`src/rtl/fetch_pkg.sv`:
```
// Shared definitions for the instruction-fetch stage: FSM states and the squash word.
package fetch_pkg;

  typedef enum logic [1:0] {
    S_IDLE = 2'd0,
    S_RUN  = 2'd1,
    S_HALT = 2'd2
  } fetch_state_e;

  // Word written into IF/ID when a wrong-path instruction is squashed.
  localparam logic [31:0] NOP_INSTR = 32'h0;

endpackage

```
`src/rtl/fetch_stage_if.sv`:
```
// Instruction-memory read port between the fetch stage (master) and the memory (slave).
interface fetch_stage_if #(
  parameter int PC_W    = 4,
  parameter int INSTR_W = 32
);

  logic [PC_W-1:0]    pc;
  logic               mem_read;
  logic [INSTR_W-1:0] instr_in;

  modport master (output pc, output mem_read, input instr_in);
  modport slave  (input pc, input mem_read, output instr_in);

endinterface

```
`src/rtl/fetch_stage_ifid_reg.sv`:
```
// IF/ID pipeline register: flush beats load, neither means hold.
module ifid_reg
  import fetch_pkg::*;
#(
  parameter int PC_W    = 4,
  parameter int INSTR_W = 32
) (
  input  logic               clk,
  input  logic               rst_n,
  input  logic               load,
  input  logic               flush,
  input  logic [INSTR_W-1:0] instr_in,
  input  logic [PC_W-1:0]    pc_plus1_in,
  output logic [INSTR_W-1:0] instr,
  output logic [PC_W-1:0]    pc_plus1,
  output logic               valid
);

  logic [INSTR_W-1:0] instr_d, instr_q;
  logic [PC_W-1:0]    pc_plus1_d, pc_plus1_q;
  logic               valid_d, valid_q;

  // Next-state selection; a flush keeps the stale pc_plus1 since the entry is invalid anyway.
  always_comb begin
    instr_d    = instr_q;
    pc_plus1_d = pc_plus1_q;
    valid_d    = valid_q;
    if (flush) begin
      instr_d = INSTR_W'(NOP_INSTR);
      valid_d = 1'b0;
    end else if (load) begin
      instr_d    = instr_in;
      pc_plus1_d = pc_plus1_in;
      valid_d    = 1'b1;
    end
  end

  // Register storage with asynchronous clear.
  always_ff @(posedge clk or negedge rst_n) begin
    if (!rst_n) begin
      instr_q    <= '0;
      pc_plus1_q <= '0;
      valid_q    <= 1'b0;
    end else begin
      instr_q    <= instr_d;
      pc_plus1_q <= pc_plus1_d;
      valid_q    <= valid_d;
    end
  end

  assign instr    = instr_q;
  assign pc_plus1 = pc_plus1_q;
  assign valid    = valid_q;

endmodule

```
`src/rtl/fetch_stage.sv`:
```
// Instruction-fetch stage: PC, fetch FSM and IF/ID capture.
// Optional build macro FETCH_PERF_CNT_EN adds saturating fetch/squash counters.
module fetch_stage #(
  parameter int PC_W    = 4,
  parameter int INSTR_W = 32,
  parameter int CNT_W   = 16
) (
  input  logic               clk,
  input  logic               rst_n,
  input  logic               stall,
  input  logic               branch_taken,
  input  logic [PC_W-1:0]    branch_target,
  input  logic               jump,
  input  logic [PC_W-1:0]    jump_target,
  input  logic               halt_req,
  fetch_stage_if.master      imem,
  output logic [INSTR_W-1:0] ifid_instr,
  output logic [PC_W-1:0]    ifid_pc_plus1,
  output logic               ifid_valid,
  output logic               halted
`ifdef FETCH_PERF_CNT_EN
  ,
  output logic [CNT_W-1:0]   perf_fetched,
  output logic [CNT_W-1:0]   perf_squashed
`endif
);

  import fetch_pkg::*;

  fetch_state_e      state_d, state_q;
  logic [PC_W-1:0]   pc_d, pc_q, pc_inc;
  logic              mem_read_d, mem_read_q;
  logic              halted_d, halted_q;
  logic              load, flush;

  assign pc_inc = PC_W'(pc_q + 1'b1);

  // Fetch control: redirects beat stall; halt_req still lets this edge's action complete.
  always_comb begin
    state_d = state_q;
    pc_d    = pc_q;
    load    = 1'b0;
    flush   = 1'b0;
    unique case (state_q)
      S_IDLE: state_d = S_RUN;
      S_RUN: begin
        if (branch_taken) begin
          pc_d  = branch_target;
          flush = 1'b1;
        end else if (jump) begin
          pc_d  = jump_target;
          flush = 1'b1;
        end else if (!stall) begin
          pc_d  = pc_inc;
          load  = 1'b1;
        end
        if (halt_req) state_d = S_HALT;
      end
      S_HALT: state_d = S_HALT;
      default: state_d = S_IDLE;
    endcase
    mem_read_d = (state_d == S_RUN);
    halted_d   = (state_d == S_HALT);
  end

  // FSM, PC and registered status outputs.
  always_ff @(posedge clk or negedge rst_n) begin
    if (!rst_n) begin
      state_q    <= S_IDLE;
      pc_q       <= '0;
      mem_read_q <= 1'b0;
      halted_q   <= 1'b0;
    end else begin
      state_q    <= state_d;
      pc_q       <= pc_d;
      mem_read_q <= mem_read_d;
      halted_q   <= halted_d;
    end
  end

  ifid_reg #(
    .PC_W    (PC_W),
    .INSTR_W (INSTR_W)
  ) u_ifid_reg (
    .clk         (clk),
    .rst_n       (rst_n),
    .load        (load),
    .flush       (flush),
    .instr_in    (imem.instr_in),
    .pc_plus1_in (pc_inc),
    .instr       (ifid_instr),
    .pc_plus1    (ifid_pc_plus1),
    .valid       (ifid_valid)
  );

  assign imem.pc       = pc_q;
  assign imem.mem_read = mem_read_q;
  assign halted        = halted_q;

`ifdef FETCH_PERF_CNT_EN
  logic [CNT_W-1:0] fetched_d, fetched_q;
  logic [CNT_W-1:0] squashed_d, squashed_q;

  // Saturating counters; a squash only counts when it discards a valid entry.
  always_comb begin
    fetched_d  = fetched_q;
    squashed_d = squashed_q;
    if (load && (fetched_q != '1)) fetched_d = fetched_q + 1'b1;
    if (flush && ifid_valid && (squashed_q != '1)) squashed_d = squashed_q + 1'b1;
  end

  // Counter storage.
  always_ff @(posedge clk or negedge rst_n) begin
    if (!rst_n) begin
      fetched_q  <= '0;
      squashed_q <= '0;
    end else begin
      fetched_q  <= fetched_d;
      squashed_q <= squashed_d;
    end
  end

  assign perf_fetched  = fetched_q;
  assign perf_squashed = squashed_q;
`else
  logic unused_cnt_cfg;
  assign unused_cnt_cfg = (CNT_W > 0);
`endif

endmodule
```
`src/flat_wrapper.sv`:
```
// flat-port wrapper written by rule: the top's interface ports become plain ports
module fetch_stage_flat import fetch_pkg::*;
#(
  parameter int PC_W    = 4,
  parameter int INSTR_W = 32,
  parameter int CNT_W   = 16
)
  (clk, rst_n, stall, branch_taken, branch_target, jump, jump_target, halt_req, ifid_instr, ifid_pc_plus1, ifid_valid, halted, imem_pc, imem_mem_read, imem_instr_in);
  fetch_stage_if #(.PC_W(PC_W), .INSTR_W(INSTR_W)) imem_i ();
  input  logic clk;
  input  logic rst_n;
  input  logic stall;
  input  logic branch_taken;
  input  logic [PC_W-1:0] branch_target;
  input  logic jump;
  input  logic [PC_W-1:0] jump_target;
  input  logic halt_req;
  output logic [INSTR_W-1:0] ifid_instr;
  output logic [PC_W-1:0] ifid_pc_plus1;
  output logic ifid_valid;
  output logic halted;
  output wire logic [$bits(imem_i.pc)-1:0] imem_pc;
  output wire logic [$bits(imem_i.mem_read)-1:0] imem_mem_read;
  input wire logic [$bits(imem_i.instr_in)-1:0] imem_instr_in;
  assign imem_pc = imem_i.pc;
  assign imem_mem_read = imem_i.mem_read;
  assign imem_i.instr_in = imem_instr_in;
  fetch_stage #(.PC_W(PC_W), .INSTR_W(INSTR_W), .CNT_W(CNT_W)) u_core (.clk(clk), .rst_n(rst_n), .stall(stall), .branch_taken(branch_taken), .branch_target(branch_target), .jump(jump), .jump_target(jump_target), .halt_req(halt_req), .imem(imem_i), .ifid_instr(ifid_instr), .ifid_pc_plus1(ifid_pc_plus1), .ifid_valid(ifid_valid), .halted(halted));
endmodule
```
`config.mk`:
```
export PLATFORM = ihp-sg13g2
export DESIGN_NAME = fetch_stage_flat
export DESIGN_NICKNAME = d
export VERILOG_FILES = /design/src/rtl/fetch_pkg.sv /design/src/rtl/fetch_stage_if.sv /design/src/rtl/fetch_stage_ifid_reg.sv /design/src/rtl/fetch_stage.sv /design/src/flat_wrapper.sv
export SDC_FILE = /design/constraint.sdc
export NUM_CORES = 1
export LEC_CHECK = 0
export ABC_AREA = 1
export BUFFER_PORTS_ARGS = -buffer_cell sg13g2_buf_2
export CORE_ASPECT_RATIO = 0.75
export CORE_UTILIZATION = 50
export CTS_BUF_LIST = sg13g2_buf_2 sg13g2_buf_4 sg13g2_buf_8
export DETAILED_ROUTE_END_ITERATION = 7
export GPL_TIMING_DRIVEN = 0
export PLACE_DENSITY = 0.84
export SYNTH_ARGS = -nofsm -noshare
export SYNTH_HDL_FRONTEND = slang
export SYNTH_SLANG_ARGS = --single-unit
```
`constraint.sdc`:
```
create_clock -name clk -period 1.9 [get_ports clk]
set_clock_uncertainty 0.2 [all_clocks]
set_input_delay 0.19 -clock clk [delete_from_list [all_inputs] [get_ports clk]]
set_output_delay 0.19 -clock clk [all_outputs]
set_load 0.05 [all_outputs]
```
==> flow_metrics.tcl, run 1 <==
set metrics [dict create \
    yosysTopAreaCellShare 0.6075 \
    hold_start "branch_target[3]" \
    post_drt_via_cell_ratio 5.162 \
    rr_worst_depth 8 \
    synth-seq-cells 43 \
    report.final.hold_viol_count 0 \
    antenna_cells 0 \
    p_seq_frac 0.527 \
    crit_path_end_kind "register" \
    synth_most_common_cell "inv_1" \
    fin_setup_tns_ps 0 \
    cts_tree "built" \
    num_vias 1843 \
    clk_latency_ps 220 \
    status "finished clean" \
    antenna_left 0 \
    cts_inserted_buffers 9 \
    initial_utilization 0.5335 \
    syn_to_final_growth_pct 47.20 \
    synth_top_flop_cell "dfrbpq_1" \
    dp_hpwl_um 6196 \
    core_area_um2 6499 \
    yosys.area_share.simple 0.1266 \
    worstMarginPinSlew_ps 238.0 \
    p_leak_uw 0.1319 \
    r2r_setup_slack_ps 390 \
    hold_class "in2reg" \
    gp_congestion 0.5441 \
    fin_crit_sh 0.9478 \
    slew_headroom 0.9051 \
    path_cells "dlygate4sd3_1 > buf_8 > buf_1 > nor2_2 > nand2_2 > buf_4 > buf_1 > buf_4 > buf_1 > o21ai_1" \
    cts_setup_buffers 0 \
    worstReg2RegEnd "u_core.u_ifid_reg.instr[25]" \
    io_pins 89 \
    synth_area_leaders "dfrbpq_1 61%, o21ai_1 9.9%, nand2_1 9.0%" \
    dieHeight_um 107.1 \
    layout-drive-gt1-share 0.3081 \
    synth_comb_area_leader "compound AO/OA/AOI/OAI gates" \
    clk_pin_slew_ps 40 \
    drc 0 \
    rsz0062_at_grt "no" \
    intPower_uw 2168 \
    antenna_found_initial 0 \
    muxShareOfSynthArea 0.01047 \
    crit_end "u_core.u_ifid_reg.instr[25]" \
    cp_top_family "buffers and inverters" \
    cp_num_cells 10 \
    clkPwrFrac 0.115 \
    synth-seq-area-share 0.6075 \
    cp-startpoint "branch_taken" \
    clock-sinks 43 \
    drv_fanout 0 \
    yosys.area_share.xor_xnor 0.008373 \
    crit_type "in2reg" \
    overflow 0 \
    peakVddDrop_uv 7029 \
    grt_max_degree 9 \
    ys_warn_count 1 \
    tapCellCount 0 \
    grt_pass1_wl_um 12970 \
    power_uw 3237 \
    wire_per_inst_um 23.76 \
    postSynthAreaPerCell_um2 16.91 \
    drt-initial-drc-count 180 \
    numPortBuffers 86 \
    yosys.area.top_type "dfrbpq_1" \
    finalMaxSlewViolations 0 \
    crit_path_top_delay_cell "dlygate4sd3_1" \
    synth_common_cells "44 x inv_1, 43 x dfrbpq_1, 43 x nand2_1" \
    netlist_instances 205 \
    regToRegStartpoint "u_core.state_q[0]" \
    die_area_um2 14050 \
    n_fill_cell 267 \
    sw_frac_of_total 0.3301 \
    htree_levels 3 \
    wl_um 8484 \
    setup_violations 0 \
    nNetsFinal 400 \
    pwr_density_cell_nw_per_um2 634.1 \
    crit_fanout 8 \
    crit_top_cell "buf_1" \
    p_comb_frac 0.358 \
    critical_path.startpoint_type "primary input" \
    drt-pass1-iter-count 4 \
    crit_required_ps 1790 \
    maxCapViolations 0 \
    slowest_delay_ps 380 \
    first_global_vias 1925 \
    min_period_ps 1801 \
    globalRouteTotalUtil 0.08654 \
    worstPathArrival_ps 1690 \
    synth_compound_area_frac 0.1287 \
    synthesis.nets 251 \
    p_switching_uw 1069 \
    root_buffer "buf_4" \
    clock_path_buffers 2 \
    rows 18 \
    max_freq_mhz 555.3 \
    synthDistinctLibCells 20 \
    cp_num_buf_inv 7 \
    fp.dieW_um 131.2 \
    synth_area_um2 3467 \
]
==> cell type report <==
| cell class | count | area (um^2) | share of cell area |
|---|---|---|---|
| Buffer | 10 | 170.6 | 0.03342 |
| Clock buffer | 9 | 130.6 | 0.02560 |
| Clock inverter | 5 | 27.22 | 0.005332 |
| Inverter | 44 | 239.5 | 0.04693 |
| Multi-Input combinational cell | 108 | 950.7 | 0.1863 |
| Sequential cell | 43 | 2107 | 0.4127 |
| Timing Repair Buffer | 138 | 1479 | 0.2897 |
==> stage by stage <==
| step | std cells | hold WS [ps] | setup WS (ps) | utilization | instance area (um^2) |
|---|---|---|---|---|---|
| finish | 357 | 26.50 | 99.22 | 0.7853 | 5104 |
| global route | 357 | 25.04 | 2.951 | 0.7853 | 5104 |
| CTS | 356 | 1.216 | 16.16 | 0.7822 | 5084 |
| detailed placement | 308 | 79.37 | 169.5 | 0.6725 | 4371 |
| global placement | 291 | 75.89 | 762.4 | 0.6535 | 4248 |
| floorplan | 205 | 86.08 | 692.9 | - | 3467 |
==> what timing repair did <==
item | 4_1_cts | 5_1_grt
gates resized for setup | 0 | 2
setup endpoints to repair | 0 | 16
hold buffers | 34 | 1
hold endpoints to repair | 35 | 1
==> power groups by stage <==
stage / logic (uW) / registers, uW / clock network [uW]
finish: 1160 / 1710 / 372
global route: 1240 / 1730 / 415
CTS: 1150 / 1710 / 384
detailed placement: 1110 / 1720 / 0
global placement: 1070 / 1710 / 0
floorplan: 336 / 2120 / 0
==> how the worst min path moves through the flow <==
stage	endpoint	slack (ps)	cells past startpoint
2_1_floorplan	u_core.halted	90	0
3_3_place_gp	u_core.u_ifid_reg.instr[0]	80	2
3_5_place_dp	u_core.u_ifid_reg.instr[0]	80	2
4_1_cts	u_core.imem.pc[0]	1	5
5_1_grt	u_core.imem.pc[3]	30	5
6_report	u_core.imem.pc[3]	30	5
==> per-layer routing <==
metal / GRT usage / up-vias / wire length (um)
Metal5: 0 / - / 14
Metal4: 0.002136 / 4 / 402
Metal3: 0.1293 / 59 / 3525
Metal2: 0.2314 / 809 / 4541
Metal1: - / 971 / -
==> tightest hold or removal path, stage by stage <==
cell and delay [ps]:
buf_2 60, inv_1 30, a21oi_1 60, nand2_1 40, nand2_1 40
==> layout by cell type (no fill, tap or decap), drive strengths merged <==
master | netlist | layout
nor2b | 2 | 2
xnor2 | 1 | 1
nor3 | 2 | 2
inv | 44 | 49
nor2 | 4 | 4
mux2 | 2 | 2
o21ai | 38 | 38
nand4 | 1 | 1
dlygate4sd3 | 0 | 35
nand3 | 2 | 2
a22oi | 1 | 1
a21oi | 10 | 10
buf | 10 | 122
dfrbpq | 43 | 43
nand2 | 44 | 44
xor2 | 1 | 1
==> cells by family after synthesis <==
family,Yosys count
mux,2
xor+xnor,2
compound gates,49
buf+inv,54
simple gates,55
flops,43
==> sequential cells by signal (all words and copies together), names as in the netlist <==
signal,cells
u_core.halted,1
u_core.imem.pc,4
u_core.state_q,1
u_core.u_ifid_reg.instr,32
u_core.u_ifid_reg.pc_plus1,4
u_core.u_ifid_reg.valid,1
No activity file was read; power rests on OpenSTA's default activity.
==> inputs of run 2 (changes only) <==
--- a/config.mk
+++ b/config.mk
@@ -8,11 +8,11 @@
 export ABC_AREA = 1
 export BUFFER_PORTS_ARGS = -buffer_cell sg13g2_buf_2
 export CORE_ASPECT_RATIO = 0.75
-export CORE_UTILIZATION = 50
+export CORE_UTILIZATION = 49
 export CTS_BUF_LIST = sg13g2_buf_2 sg13g2_buf_4 sg13g2_buf_8
 export DETAILED_ROUTE_END_ITERATION = 7
-export GPL_TIMING_DRIVEN = 0
-export PLACE_DENSITY = 0.84
+export GPL_TIMING_DRIVEN = 1
+export PLACE_DENSITY = 0.82
 export SYNTH_ARGS = -nofsm -noshare
 export SYNTH_HDL_FRONTEND = slang
 export SYNTH_SLANG_ARGS = --single-unit
==> constraint.sdc (replaced) <==
create_clock -name clk -period 1.86 [get_ports clk]
set_clock_uncertainty 0.2 [all_clocks]
set_input_delay 0.186 -clock clk [delete_from_list [all_inputs] [get_ports clk]]
set_output_delay 0.186 -clock clk [all_outputs]
set_load 0.05 [all_outputs]
==> run 2 against run 1 <==
Effect of this change: combinational power shrank 6%; sequential cell count is the same; die area grew 1.4%; largest power group unchanged; first-iteration DRC count shrank 44%; routed wire length shrank 2.8%; critical path type is now reg2reg; sequential power is essentially flat.
==> flow_metrics.tcl, run 2 (synthesis gave the netlist of run 1 again) <==
set metrics [dict create \
    rr_worst_depth 6 \
    drt-initial-drc-count 101 \
    dieHeight_um 107.9 \
    power_uw 3214 \
    status "finished clean" \
    post_drt_via_cell_ratio 5.270 \
    grt_max_degree 9 \
    dp_hpwl_um 5911 \
    syn_to_final_growth_pct 43.38 \
    wire_per_inst_um 23.43 \
    regToRegStartpoint "u_core.state_q[0]" \
    largest_reg_flops 32 \
    fin_setup_tns_ps 0 \
    drt-pass1-iter-count 4 \
    die_area_um2 14250 \
    grt_pass1_wl_um 12800 \
    hold_start "stall" \
    overflow 0 \
    clkPwrFrac 0.117 \
    layout-drive-gt1-share 0.2926 \
    first_global_vias 1893 \
    crit_required_ps 1750 \
    layout_common_cells "89 x buf_2, 49 x inv_1, 43 x nand2_1, 43 x dfrbpq_1, 38 x o21ai_1" \
    peakVddDrop_uv 8761 \
    worstMarginPinSlew_ps 220.1 \
    setup_violations 0 \
    nNetsFinal 395 \
    worstPathArrival_ps 1190 \
    cts_setup_buffers 0 \
    rows 18 \
    numPortBuffers 88 \
    whs_ps 21.36 \
    critical_path.startpoint_type "register" \
    drc 0 \
    intPower_uw 2143 \
    htree_levels 3 \
    worstReg2RegEnd "u_core.u_ifid_reg.instr[21]" \
    maxCapViolations 0 \
    clock_path_buffers 2 \
    antenna_left 0 \
    p_leak_uw 0.1397 \
    core_area_um2 6565 \
    tapCellCount 0 \
    pwr_density_cell_nw_per_um2 646.4 \
    p_seq_frac 0.543 \
    clk_latency_ps 220 \
    clk_pin_slew_ps 40 \
    p_comb_frac 0.340 \
    hold_class "in2reg" \
    crit_fanout 8 \
    antenna_found_initial 0 \
    root_buffer "buf_4" \
    drv_fanout 0 \
    min_period_ps 1299 \
    final_area_um2 4971 \
    fin_crit_sh 0.6984 \
    crit_type "reg2reg" \
    whs_path_depth 4 \
    wl_um 8247 \
    gp_congestion 0.5481 \
    clock-sinks 43 \
    rsz0062_at_grt "no" \
    antenna_cells 0 \
    post_layout_nonfiller_instances 352 \
    worst_hold_path.endpoint "u_core.u_ifid_reg.pc_plus1[0]" \
    initial_utilization 0.5282 \
    dpl.cell_count 303 \
    cts_resized 0 \
    place_area_um2 4242 \
    finalMaxSlewViolations 0 \
    slew_headroom 0.9122 \
    p_switching_uw 1070 \
    max_freq_mhz 769.8 \
    n_fill_cell 282 \
    cts_tree "built" \
    cts_inserted_buffers 9 \
    report.final.hold_viol_count 0 \
    globalRouteTotalUtil 0.08463 \
    sw_frac_of_total 0.3330 \
    io_pins 89 \
    fp.dieW_um 132.1 \
    num_vias 1855 \
    crit_path_end_kind "register" \
    r2r_setup_slack_ps 560 \
    layout_commonest_cell "buf_2" \
]
## run 2: changes by cell type in the layout (fill, tap and decap cells not counted), sizes merged
cell	previous run	this run
buf	122	117
## run 2: power groups by stage
stage / Sequential [uW] / Combinational (uW) / Clock [uW]
after floorplan: 2160 / 343 / 0
after global placement: 1750 / 1030 / 0
after detailed placement: 1760 / 1050 / 0
after CTS: 1740 / 1090 / 390
after global routing: 1770 / 1180 / 429
final: 1740 / 1090 / 376
## run 2: routing by layer
metal,routed length (um),GRT usage,vias to the layer above
Metal1,-,-,957
Metal3,3499,0.1186,63
Metal4,309,0,0
Metal2,4438,0.2392,835
Metal5,0,0,-
## run 2: through the flow
step | utilization | setup WS (ps)
2_1_floorplan | - | 652.9
3_3_place_gp | 0.6462 | 563.8
3_5_place_dp | 0.6462 | 548.9
4_1_cts | 0.7548 | 542.3
5_1_grt | 0.7573 | 432.3
6_report | 0.7573 | 561.0
## run 2: worst max-delay path by stage
stage                 startpoint                       endpoint  depth (start not counted)
2_1_floorplan  u_core.state_q[0]  u_core.u_ifid_reg.pc_plus1[0]                          6
3_3_place_gp                jump     u_core.u_ifid_reg.instr[0]                          8
3_5_place_dp   u_core.state_q[0]    u_core.u_ifid_reg.instr[28]                          6
4_1_cts        u_core.state_q[0]    u_core.u_ifid_reg.instr[21]                          6
5_1_grt        u_core.state_q[0]    u_core.u_ifid_reg.instr[31]                          7
6_report       u_core.state_q[0]    u_core.u_ifid_reg.instr[21]                          6
## run 2: cell type report
class                   count  area (um^2)  area share
flip-flops and latches     43         2107      0.4237
inverters                  44        239.5     0.04818
multi-input cells         108        950.7      0.1912
clock inverters             5        27.22    0.005474
repair buffers            143         1517      0.3051
clock buffers               9        130.6     0.02628
## run 2: repair_timing
action | 4_1_cts | 5_1_grt
setup endpoints to repair | 0 | 0
hold buffers | 34 | 1
hold endpoints to repair | 38 | 1
## run 2: critical path: stages (launching register included)
cell	delay [ps]
dfrbpq_1	210
inv_1	70
nor3_2	110
nand2_2	120
buf_1	170
buf_1	160
o21ai_1	110
==> inputs of run 3 (changes only) <==
==> constraint.sdc (replaced) <==
create_clock -name clk -period 1.2 [get_ports clk]
set_clock_uncertainty 0.2 [all_clocks]
set_input_delay 0.12 -clock clk [delete_from_list [all_inputs] [get_ports clk]]
set_output_delay 0.12 -clock clk [all_outputs]
set_load 0.05 [all_outputs]
==> run 3 against run 2 <==
Effect of this change: sequential share of layout area decreased by 1.8 points; non-clock buffer count grew 8; global-route usage increased by 0.28 points; worst hold slack better by 8.2 ps; routed wire length up 3.2%.
==> flow_metrics.tcl, run 3 (synthesis gave the netlist of run 1 again) <==
set metrics [dict create \
    cp_num_buf_inv 2 \
    setup_violations 0 \
    crit_path_end_kind "register" \
    grt_pass1_wl_um 13210 \
    crit_type "reg2reg" \
    post_drt_via_cell_ratio 5.199 \
    cts_tree "built" \
    final_core_util 0.7908 \
    clock_path_buffers 2 \
    fin_setup_tns_ps 0 \
    dpl.cell_count 304 \
    worstPathArrival_ps 1070 \
    finalMaxSlewViolations 0 \
    n_fill_cell 264 \
    layout_common_cells "96 x buf_2, 49 x inv_1, 43 x nand2_1, 42 x dlygate4sd3_1, 42 x dfrbpq_1" \
    hold_class "in2reg" \
    slew_headroom 0.9071 \
    root_buffer "buf_4" \
    antenna_left 0 \
    clk_latency_ps 230 \
    fin_crit_sh 0.9694 \
    clock-sinks 43 \
    path_cells "inv_1 > nor3_2 > dlygate4sd3_1 > o21ai_1" \
    dp_hpwl_um 5805 \
    core_area_um2 6565 \
    report.final.hold_viol_count 0 \
    critical_path.startpoint_type "register" \
    pwr_density_cell_nw_per_um2 989.9 \
    largest_reg_flops 32 \
    antenna_found_initial 0 \
    htree_levels 3 \
    layout-drive-gt1-share 0.3260 \
    die_area_um2 14250 \
    nNetsFinal 403 \
    drc 0 \
    drt-pass1-iter-count 4 \
    wl_metal4_um 591 \
    rows 18 \
    crit_path_top_delay_cell "dlygate4sd3_1" \
    layout_commonest_cell "buf_2" \
    initial_utilization 0.5282 \
    cp_top_family "buffers and inverters" \
    wl_metal2_um 4328 \
    maxCapViolations 0 \
    dieHeight_um 107.9 \
    fp.dieW_um 132.1 \
    clk_pin_slew_ps 40 \
    crit_fanout 4 \
    numPortBuffers 88 \
    gp_congestion 0.5575 \
    p_leak_uw 0.1316 \
    status "finished clean" \
    drt-initial-drc-count 95 \
    min_period_ps 1163 \
    wl_um 8513 \
    io_pins 89 \
    overflow 0 \
    first_global_vias 1936 \
    peakVddDrop_uv 7283 \
    wire_per_inst_um 23.52 \
    globalRouteTotalUtil 0.08748 \
    drv_fanout 0 \
    max_freq_mhz 859.7 \
    wl_metal3_um 3593 \
    post_layout_nonfiller_instances 362 \
    tapCellCount 0 \
    num_vias 1882 \
    cts_inserted_buffers 9 \
    grt_max_degree 9 \
    antenna_cells 0 \
    worstMarginPinSlew_ps 232.8 \
    syn_to_final_growth_pct 49.71 \
    slowest_delay_ps 400 \
    crit_required_ps 1110 \
]
[run 3: worst paths after layout]
check / depth (start not counted) / slack [ps] / startpoint / end
max: 4 / 40 / u_core.state_q[0] / u_core.u_ifid_reg.valid
min: 5 / 30 / branch_taken / u_core.u_ifid_reg.instr[24]
max reg2reg: 4 / 40 / u_core.state_q[0] / u_core.u_ifid_reg.valid
min reg2reg: 2 / 90 / u_core.u_ifid_reg.instr[4] / u_core.u_ifid_reg.instr[4]
max in group asynchronous: 3 / 190 / rst_n / u_core.u_ifid_reg.instr[26]
min in group asynchronous: 2 / 300 / rst_n / u_core.u_ifid_reg.instr[14]
[run 3: power by group]
part           internal [uW]  switching (uW)  total [uW]
Combinational            612            1170        1790
Clock                    320             326         646
Sequential              2510             195        2710
Total                   3440            1690        5140
[run 3: final cells by class]
| class | instances | area [um^2] | share of cell area |
|---|---|---|---|
| Clock inverter | 5 | 27.22 | 0.005243 |
| Timing Repair Buffer | 151 | 1716 | 0.3307 |
| Inverter | 44 | 239.5 | 0.04614 |
| Clock buffer | 11 | 148.8 | 0.02866 |
| Multi-Input combinational cell | 108 | 950.7 | 0.1832 |
| Sequential cell | 43 | 2108 | 0.4062 |
[run 3: repair_timing]
item                       4_1_cts  5_1_grt
resized for setup                0        3
hold buffers                    41        1
hold endpoints to repair        42        1
setup buffers                    0        0
setup endpoints to repair        0        8
[run 3: layer usage]
metal | global-route usage | up-vias | part of all wire
Metal5 | 0 | - | 0
Metal4 | 0.005963 | 0 | 0.069
Metal3 | 0.1322 | 81 | 0.42
Metal2 | 0.2276 | 827 | 0.51
Metal1 | - | 974 | -
[run 3: per-stage QoR]
step	cell area (um^2)	total power, uW	hold WS (ps)	setup slack [ps]
CTS	5162	5140	2.243	14.46
global route	5191	5383	15.06	-1.890
floorplan	3469	3890	16.22	66.72
global placement	4316	4384	67.45	110.3
finish	5191	5138	29.58	36.75
detailed placement	4316	4419	77.09	9.541
[run 3: tightest hold or removal path: cells and delay by family]
| kind | cells | cell delay, ps |
|---|---|---|
| AO/OA/AOI/OAI | 1 | 50 |
| AND/OR/NAND/NOR | 2 | 80 |
| buffers and inverters | 2 | 170 |
